### src/rtl/arr_mult_pkg.sv
// Shared constants and rank-placement helpers for the pipelined array multiplier.
package arr_mult_pkg;

  localparam int DEF_INPUT_BIT_SIZE = 32;
  localparam int DEF_STAGES         = 4;

  // Number of adder rows completed ahead of register rank k: ceil(k*rows/stages).
  function automatic int rank_row(input int k, input int rows, input int stages);
    return (k * rows + stages - 1) / stages;
  endfunction

  // True when an intermediate rank (k = 1..stages-1) sits in front of row p.
  function automatic bit is_rank_pos(input int p, input int rows, input int stages);
    for (int k = 1; k < stages; k++) begin
      if (rank_row(k, rows, stages) == p) return 1'b1;
    end
    return 1'b0;
  endfunction

endpackage

### src/rtl/arr_mult_row.sv
// One combinational ripple adder row of the array: WIDTH full adders with carry in/out.
module arr_mult_row #(
  parameter int WIDTH = 32
) (
  input  logic [WIDTH-1:0] i_x,
  input  logic [WIDTH-1:0] i_y,
  input  logic             i_cin,
  output logic [WIDTH-1:0] o_sum,
  output logic             o_cout
);

  logic w_carry;

  always_comb begin
    w_carry = i_cin;
    o_sum   = '0;
    for (int i = 0; i < WIDTH; i++) begin
      o_sum[i] = i_x[i] ^ i_y[i] ^ w_carry;
      w_carry  = (i_x[i] & i_y[i]) | (w_carry & (i_x[i] ^ i_y[i]));
    end
    o_cout = w_carry;
  end

endmodule

### src/rtl/arr_multiplier_pipe.sv
// Pipelined array multiplier, unsigned or Baugh-Wooley signed per operand pair,
// with a single global advance enable doubling as the input ready.
module arr_multiplier_pipe
  import arr_mult_pkg::*;
#(
  parameter int INPUT_BIT_SIZE = DEF_INPUT_BIT_SIZE,
  parameter int STAGES         = DEF_STAGES
) (
  input  logic                          Clk,
  input  logic                          Reset,
  input  logic                          InValid,
  output logic                          InReady,
  input  logic [INPUT_BIT_SIZE-1:0]     InA,
  input  logic [INPUT_BIT_SIZE-1:0]     InB,
  input  logic                          Signed,
  output logic                          OutValid,
  input  logic                          OutReady,
  output logic [2*INPUT_BIT_SIZE-1:0]   Out
);

  localparam int N               = INPUT_BIT_SIZE;
  localparam int OUTPUT_BIT_SIZE = 2 * N;
  localparam int ROW_SIZE        = N - 1;

  if (N < 2 || N > 64) begin : g_bad_width
    $error("arr_multiplier_pipe: INPUT_BIT_SIZE must be within 2..64");
  end
  if (STAGES < 1 || STAGES > ROW_SIZE) begin : g_bad_stages
    $error("arr_multiplier_pipe: STAGES must be within 1..INPUT_BIT_SIZE-1");
  end

  logic w_en;
  assign w_en    = !OutValid || OutReady;
  assign InReady = w_en;

  // Each row r holds the running high word (w_hi), the settled low product bits
  // (w_lo) and only the multiplier bits still to be consumed (w_b).
  for (genvar r = 0; r < ROW_SIZE; r++) begin : g_row
    localparam logic [N-1:0] INV = (r + 1 == N - 1) ? {1'b0, {(N-1){1'b1}}}
                                                    : {1'b1, {(N-1){1'b0}}};
    logic [N-1:0]   w_a;
    logic [N-1:r+1] w_b;
    logic [N-1:0]   w_hi;
    logic [r:0]     w_lo;
    logic           w_sg;
    logic           w_vl;
    logic [N-1:0]   w_pp;
    logic [N-1:0]   w_sum;
    logic           w_cout;
    logic [N-1:0]   w_hi_out;
    logic [r+1:0]   w_lo_out;

    if (r == 0) begin : g_src
      logic [N-1:0] w_pp0;
      assign w_pp0 = (InA & {N{InB[0]}}) ^ ({1'b1, {(N-1){1'b0}}} & {N{Signed}});
      assign w_a   = InA;
      assign w_b   = InB[N-1:1];
      // Spare MSB of the first high word carries the signed-mode +1 at bit N.
      assign w_hi  = {Signed, w_pp0[N-1:1]};
      assign w_lo  = w_pp0[0];
      assign w_sg  = Signed;
      assign w_vl  = InValid;
    end else if (is_rank_pos(r, ROW_SIZE, STAGES)) begin : g_rank
      logic [N-1:0]   r_a;
      logic [N-1:r+1] r_b;
      logic [N-1:0]   r_hi;
      logic [r:0]     r_lo;
      logic           r_sg;
      logic           r_vl;

      always_ff @(posedge Clk or negedge Reset) begin
        if (!Reset) begin
          r_a  <= '0;
          r_b  <= '0;
          r_hi <= '0;
          r_lo <= '0;
          r_sg <= 1'b0;
          r_vl <= 1'b0;
        end else if (w_en) begin
          r_a  <= g_row[r-1].w_a;
          r_b  <= g_row[r-1].w_b[N-1:r+1];
          r_hi <= g_row[r-1].w_hi_out;
          r_lo <= g_row[r-1].w_lo_out;
          r_sg <= g_row[r-1].w_sg;
          r_vl <= g_row[r-1].w_vl;
        end
      end

      assign w_a  = r_a;
      assign w_b  = r_b;
      assign w_hi = r_hi;
      assign w_lo = r_lo;
      assign w_sg = r_sg;
      assign w_vl = r_vl;
    end else begin : g_wire
      assign w_a  = g_row[r-1].w_a;
      assign w_b  = g_row[r-1].w_b[N-1:r+1];
      assign w_hi = g_row[r-1].w_hi_out;
      assign w_lo = g_row[r-1].w_lo_out;
      assign w_sg = g_row[r-1].w_sg;
      assign w_vl = g_row[r-1].w_vl;
    end

    assign w_pp = (w_a & {N{w_b[r+1]}}) ^ (INV & {N{w_sg}});

    arr_mult_row #(
      .WIDTH (N)
    ) u_row (
      .i_x    (w_hi),
      .i_y    (w_pp),
      .i_cin  (1'b0),
      .o_sum  (w_sum),
      .o_cout (w_cout)
    );

    assign w_hi_out = {w_cout, w_sum[N-1:1]};
    assign w_lo_out = {w_sum[0], w_lo};
  end

  logic [N-1:0]               w_fin_hi;
  logic [N-1:0]               w_fin_lo;
  logic                       w_fin_sg;
  logic                       w_fin_vl;
  logic [OUTPUT_BIT_SIZE-1:0] w_prod;
  logic [OUTPUT_BIT_SIZE-1:0] r_out;
  logic                       r_out_vl;

  assign w_fin_hi = g_row[ROW_SIZE-1].w_hi_out;
  assign w_fin_lo = g_row[ROW_SIZE-1].w_lo_out;
  assign w_fin_sg = g_row[ROW_SIZE-1].w_sg;
  assign w_fin_vl = g_row[ROW_SIZE-1].w_vl;
  // Signed-mode +1 at bit 2N-1 reduces to flipping the product MSB.
  assign w_prod   = {w_fin_hi[N-1] ^ w_fin_sg, w_fin_hi[N-2:0], w_fin_lo};

  always_ff @(posedge Clk or negedge Reset) begin
    if (!Reset) begin
      r_out    <= '0;
      r_out_vl <= 1'b0;
    end else if (w_en) begin
      r_out    <= w_prod;
      r_out_vl <= w_fin_vl;
    end
  end

  assign Out      = r_out;
  assign OutValid = r_out_vl;

endmodule

### config.mk
export PLATFORM = asap7
export DESIGN_NAME = arr_multiplier_pipe
export DESIGN_NICKNAME = d
export VERILOG_FILES = /design/src/rtl/arr_mult_pkg.sv /design/src/rtl/arr_mult_row.sv /design/src/rtl/arr_multiplier_pipe.sv
export SDC_FILE = /design/constraint.sdc
export NUM_CORES = 2
export LEC_CHECK = 0
export ABC_AREA = 1
export BUFFER_PORTS_ARGS = -buffer_cell BUFx4_ASAP7_75t_R
export CAP_MARGIN = 30
export CORE_ASPECT_RATIO = 1.1
export CORE_MARGIN = 1
export CORE_UTILIZATION = 36
export CORNER = TC
export DETAILED_ROUTE_END_ITERATION = 16
export PLACE_DENSITY = 0.52
export SETUP_SLACK_MARGIN = 30.0
export SLEW_MARGIN = 20
export SYNTH_ARGS = -nofsm -noshare
export SYNTH_HDL_FRONTEND = slang
export SYNTH_SLANG_ARGS = --single-unit
### constraint.sdc
# times in ps, capacitances in fF
create_clock -name Clk -period 7350 [get_ports Clk]
set_clock_uncertainty 5 [all_clocks]
set_input_delay 1102.5 -clock Clk [delete_from_list [all_inputs] [get_ports Clk]]
set_output_delay 1102.5 -clock Clk [all_outputs]
set_load 1 [all_outputs]
* After elaboration in Yosys (flattened, before gate mapping)
Index checks and enable logic that the tools add are counted.
** Cells by class
- Bitwise logic cells :: 4932
- Reduce and logical (&&, ||, !) cells :: 2
** Operator list (count)
- 1-bit bitwise XOR :: 1954
- 1-bit AND :: 1953
- 32-bit AND :: 32
- 32-bit bitwise XOR :: 31
- 1-bit bitwise OR :: 961
- 32-bit by 31-bit bitwise XOR with 32-bit output :: 1
- 1-bit zero test :: 1
- 1-bit logical OR :: 1
** Storage, ports and cells
- Flip-flop bits (word level) :: 359
- Input bits :: 69
- Output and inout bits :: 66
- Logic and storage cells :: 4954

* Longest topological paths before layout
- Word-level depth :: 93
- Mapped depth :: 94
- Mapped depth without buffers :: 93

* Modules after synthesis
A second synthesis with hierarchy kept.
** Unflattened totals
- Cell total of the unflattened synthesis :: 5776
- Area total of the unflattened synthesis :: 700.700 um^2
** By module, submodules not included
- arr_multiplier_pipe :: instances 1, cells each 2800, area each 353.580 um^2
- arr_mult_row :: instances 31, cells each 96, area each 11.197 um^2

* Least setup slack after synthesis
No wires, ideal clock.
- Path type :: input-to-reg
- From :: input InA[1]
- To :: register g_row[8].g_rank.r_hi[30]
- Setup time :: 28.5 ps
- Arrival :: 3257.9 ps
- Required time :: 7316.5 ps
- Path slack :: 4058.6 ps
- Cell stages on the path :: 88
- Buffers on the path :: 2
- Cell sequence :: BUFx2 > NAND2x1 > OR2x2 > BUFx2 > FAx1 > FAx1 > INVx1 > FAx1 > INVx1 > FAx1 > INVx1 > FAx1 > INVx1 > FAx1 > INVx1 > FAx1 > FAx1 > FAx1 > (+52 left out) > INVx1 > FAx1 > INVx1 > FAx1 > INVx1 > FAx1 > INVx1 > FAx1 > INVx1 > FAx1 > INVx1 > FAx1 > INVx1 > FAx1 > INVx1 > FAx1 > AO21x1 > OAI21x1
** Between the ends
- Word-level cells in the longest chain between the ends :: 92
- Elaborated cells between the ends (all ways) :: 1173
** RTL lines
- from (decl) :: line arr_multiplier_pipe.sv:13 : input logic [INPUT_BIT_SIZE-1:0] InA,
- 32-bit AND, on equally long branches :: line arr_multiplier_pipe.sv:55, arr_multiplier_pipe.sv:104
- 32-bit bitwise XOR, on equally long branches :: line arr_multiplier_pipe.sv:55, arr_multiplier_pipe.sv:104
- 1-bit AND / 1-bit bitwise XOR (equally long branches) :: line arr_mult_row.sv:19, arr_mult_row.sv:18
- 1-bit AND :: line arr_mult_row.sv:19 : w_carry = (i_x[i] & i_y[i]) | (w_carry & (i_x[i] ^ i_y[i]));
- 1-bit bitwise OR :: line arr_mult_row.sv:19
- 1-bit AND / 1-bit bitwise XOR (equally long branches) :: line arr_mult_row.sv:19, arr_mult_row.sv:18
- 1-bit bitwise OR / 1-bit bitwise XOR (equally long branches) :: line arr_mult_row.sv:19, arr_mult_row.sv:18
- 1-bit AND / 1-bit bitwise XOR (equally long branches) :: line arr_mult_row.sv:19, arr_mult_row.sv:18
- (+76 left out)
- 1-bit bitwise OR (tied with other cells) :: line arr_mult_row.sv:19
- 1-bit AND / 1-bit bitwise XOR (equally long branches) :: line arr_mult_row.sv:19, arr_mult_row.sv:18
- 1-bit bitwise OR / 1-bit bitwise XOR (equally long branches) :: line arr_mult_row.sv:19
- 1-bit AND / 1-bit bitwise XOR (equally long branches) :: line arr_mult_row.sv:19, arr_mult_row.sv:18
- 1-bit bitwise OR / 1-bit bitwise XOR (equally long branches) :: line arr_mult_row.sv:19
- 1-bit AND :: line arr_mult_row.sv:19
- 1-bit bitwise OR :: line arr_mult_row.sv:19
- 1-bit bitwise XOR * :: line arr_mult_row.sv:18 : o_sum[i] = i_x[i] ^ i_y[i] ^ w_carry;
- to (signal assigned) :: line arr_multiplier_pipe.sv:82 : r_hi <= g_row[r-1].w_hi_out;
- to (decl) :: line arr_multiplier_pipe.sv:66 : logic [N-1:0] r_hi;
Every way passes the cells marked *; elsewhere a longest branch is shown, timed or not.
A chain may end at the register's enable or synchronous reset.

* Worst setup path in the final report
- From :: input InB[1]
- To :: register g_row[8].g_rank.r_hi[30]
** Between the ends
- Word-level cells in the longest chain between the ends :: 92
- Elaborated cells between the ends (all ways) :: 1217
** RTL lines
- from (decl) :: line arr_multiplier_pipe.sv:14 : input logic [INPUT_BIT_SIZE-1:0] InB,
- 32-bit AND * :: line arr_multiplier_pipe.sv:104 : assign w_pp = (w_a & {N{w_b[r+1]}}) ^ (INV & {N{w_sg}});
- 32-bit bitwise XOR * :: line arr_multiplier_pipe.sv:104
- 1-bit AND / 1-bit bitwise XOR (equally long branches) :: line arr_mult_row.sv:19, arr_mult_row.sv:18
- 1-bit AND :: line arr_mult_row.sv:19
- 1-bit bitwise OR :: line arr_mult_row.sv:19
- 1-bit AND / 1-bit bitwise XOR (equally long branches) :: line arr_mult_row.sv:19, arr_mult_row.sv:18
- 1-bit bitwise OR / 1-bit bitwise XOR (equally long branches) :: line arr_mult_row.sv:19, arr_mult_row.sv:18
- 1-bit AND / 1-bit bitwise XOR (equally long branches) :: line arr_mult_row.sv:19, arr_mult_row.sv:18
- (+76 left out)
- 1-bit bitwise OR (tied with other cells) :: line arr_mult_row.sv:19
- 1-bit AND / 1-bit bitwise XOR (equally long branches) :: line arr_mult_row.sv:19, arr_mult_row.sv:18
- 1-bit bitwise OR / 1-bit bitwise XOR (equally long branches) :: line arr_mult_row.sv:19
- 1-bit AND / 1-bit bitwise XOR (equally long branches) :: line arr_mult_row.sv:19, arr_mult_row.sv:18
- 1-bit bitwise OR / 1-bit bitwise XOR (equally long branches) :: line arr_mult_row.sv:19
- 1-bit AND :: line arr_mult_row.sv:19
- 1-bit bitwise OR :: line arr_mult_row.sv:19
- 1-bit bitwise XOR * :: line arr_mult_row.sv:18
Marked as above.

==> reports/qor.txt <==
Final period util - 45.2%
CP Capture Type - flop
Die W - 41.3 um
CTS Root Cell - BUFx16f
crit path DAT - 3375 ps
port bufs - 134
Worst Path Max Fanout - 32
Final ANT Viol Nets - 0
first-pass GRT wire length - 17.8 mm
fillcell total - 9120
setup TNS - 0 ps
RSZ-0062 raised after global routing - false
sequential cell area - 136 um2
Cells after Synth - 5398
die height - 45.2 um
post-DP HPWL - 8.65 mm
CTS tree - done
# clock sinks - 359
DRC violations left - 0
Warnings, synthesis - 1
worst slew pin tran - 234 ps
critical setup path kind - primary input to flop
CP most frequent cell - FAx1
min Tclk post-route - 3319 ps
row count - 159
post-synthesis sequential area ratio - 22.3%
Post-CTS Setup Repair Bufs - 0
Max Fclk - 301 MHz
GPL Wtd Cong - 0.553
CTS buffer count - 25
Total Routing Usage GR - 7.01%
grt total ovfl - 0
M2 wire length - 3.94 mm
drt total wl - 10.4 mm
share of cells above drive strength 1 - 10.4%
antenna diode count - 0
Area Overhead vs Synth - 5.60%
area of the multi-input gates - 368 um2
Vias/cell - 5.80
Max Slew Vio Count - 0
CTS resizes - 0
IO Pins - 135
most frequent cells in the layout - 1867 x INVx1, 995 x NOR2x1, 959 x FAx1, 359 x DFFASRHQNx1, 359 x TIEHIx1
synth unique cells - 21
critical path launch point type - primary input
Detail Route M4 WL - 495 um
highest metal used - M5
CP required - 7407 ps
max incr delay on CP - 78 ps
DR pass1 iterations - 6
DR WL M3 - 5.81 mm
Worst-Skew Late Latency - 91 ps
max-cap violation count - 0
Final #Nets - 6646
routed len/inst - 1.72 um
Core Area - 1680 um2
most common cell after layout, fill and taps aside - INVx1
Final Hold Vio Count - 0
largest net degree at the start of global routing - 126
mapped cell area - 611 um2
DIE AREA - 1870 um2
Finish-stage setup viols - 0
Hold Buf Count CTS - 0
critical path's slowest cell - FAx1
Rel. slew slack - 26.9%
Initial Utilization - 36.3%
worst hold path type - flop to flop
CTS Buffer Depth - 3
Seq cells post-synth - 359
outcome - finished, final reports clean
H-tree levels - 1
vias in the first global route - 37.2k
drt first-iter violations - 1178
Avg Cell Area, Syn - 0.113 um2
Via Count - 35.0k
clock slew at reported path FFs - 16 ps
sequential cells by signal, summed over array words and instances (netlist names):
name,count
g_row.g_rank.r_b,45
OutValid,1
Out,64
g_row.g_rank.r_hi,96
g_row.g_rank.r_a,64
g_row.g_rank.r_vl,2
g_row.w_sg,1
g_row.w_vl,1
g_row.w_a,32
g_row.g_rank.r_lo,51
g_row.g_rank.r_sg,2
cell usage after synthesis:
master / instances / share of area, %
DFFASRHQNx1: 359 / 22
OAI21x1: 76 / 1.5
INVx2: 1 / 0.0096
AND3x1: 7 / 0.10
FAx1: 959 / 32
AO21x1: 357 / 5.1
BUFx3: 26 / 0.37
NOR2x2: 1 / 0.024
NAND2x1: 54 / 0.77
AND2x2: 288 / 4.1
MAJx2: 1 / 0.021
OAI22x1: 18 / 0.43
AO22x1: 1 / 0.021
INVx1: 1869 / 13
OR2x2: 2 / 0.029
OA21x2: 6 / 0.10
XNOR2x2: 3 / 0.079
BUFx2: 312 / 3.7
XOR2x2: 62 / 1.6
NOR2x1: 995 / 14
TIEHIx1: 1 / 0.0072
kinds of logic after synthesis:
kind of cell / synth area share (%)
compound gates: 7.12
xor+xnor: 1.71
fa+ha+maj: 32.1
buf+inv: 17.5
flops: 22.3
other cells: 0.00716
simple gates: 19.3
final timing paths:
kind / startpoint / endpoint / slack (ps) / depth (start not counted)
setup / recovery: InB[1] / g_row[8].g_rank.r_hi[30] / 4031 / 85
hold / removal: g_row[16].g_rank.r_lo[3] / g_row[16].g_rank.r_lo[3] / 51 / 1
setup reg to reg: g_row[24].g_rank.r_b[25] / Out[63] / 4827 / 79
hold reg to reg: g_row[16].g_rank.r_lo[3] / g_row[16].g_rank.r_lo[3] / 51 / 1
max in group asynchronous: Reset / g_row[8].g_rank.r_lo[0] / 6053 / 3
min in group asynchronous: Reset / Out[37] / 1016 / 1
critical path, delay by kind of cell:
family	cells	cell delay, ps
buf+inv	36	695
compound gates	2	38
simple gates	2	52
fa+ha+maj	45	1470
routing by layer:
metal / global-route usage, % / vias up
M7: 0 / -
M6: 0 / 0
M5: 0.622 / 0
M4: 0.914 / 88
M3: 16.3 / 859
M2: 15.9 / 21400
M1: - / 12700
stage by stage:
stage	util, %	instance area (um2)	cells	hold slack [ps]	setup slack, ps
after floorplan	-	626	5756	49.7	4059
after global placement	37.5	631	5987	51.4	3913
after detailed placement	37.5	631	5987	52.0	3922
after CTS	38.3	644	6033	51.7	4020
after global routing	38.3	645	6035	53.0	3899
final	38.3	645	6035	51.3	4031
final cells by class:
cell class | count | area share (%)
multi-input combinational | 2830 | 57.0
sequential | 359 | 21.1
inverter | 1870 | 12.7
timing repair buffer | 173 | 2.87
tie | 359 | 2.44
clock buffer | 36 | 1.87
tap | 398 | 1.80
clock inverter | 10 | 0.188
Power is left out: the tool's default activity adds up to more than one toggle a clock period on the data nets, which glitch-free logic cannot reach.
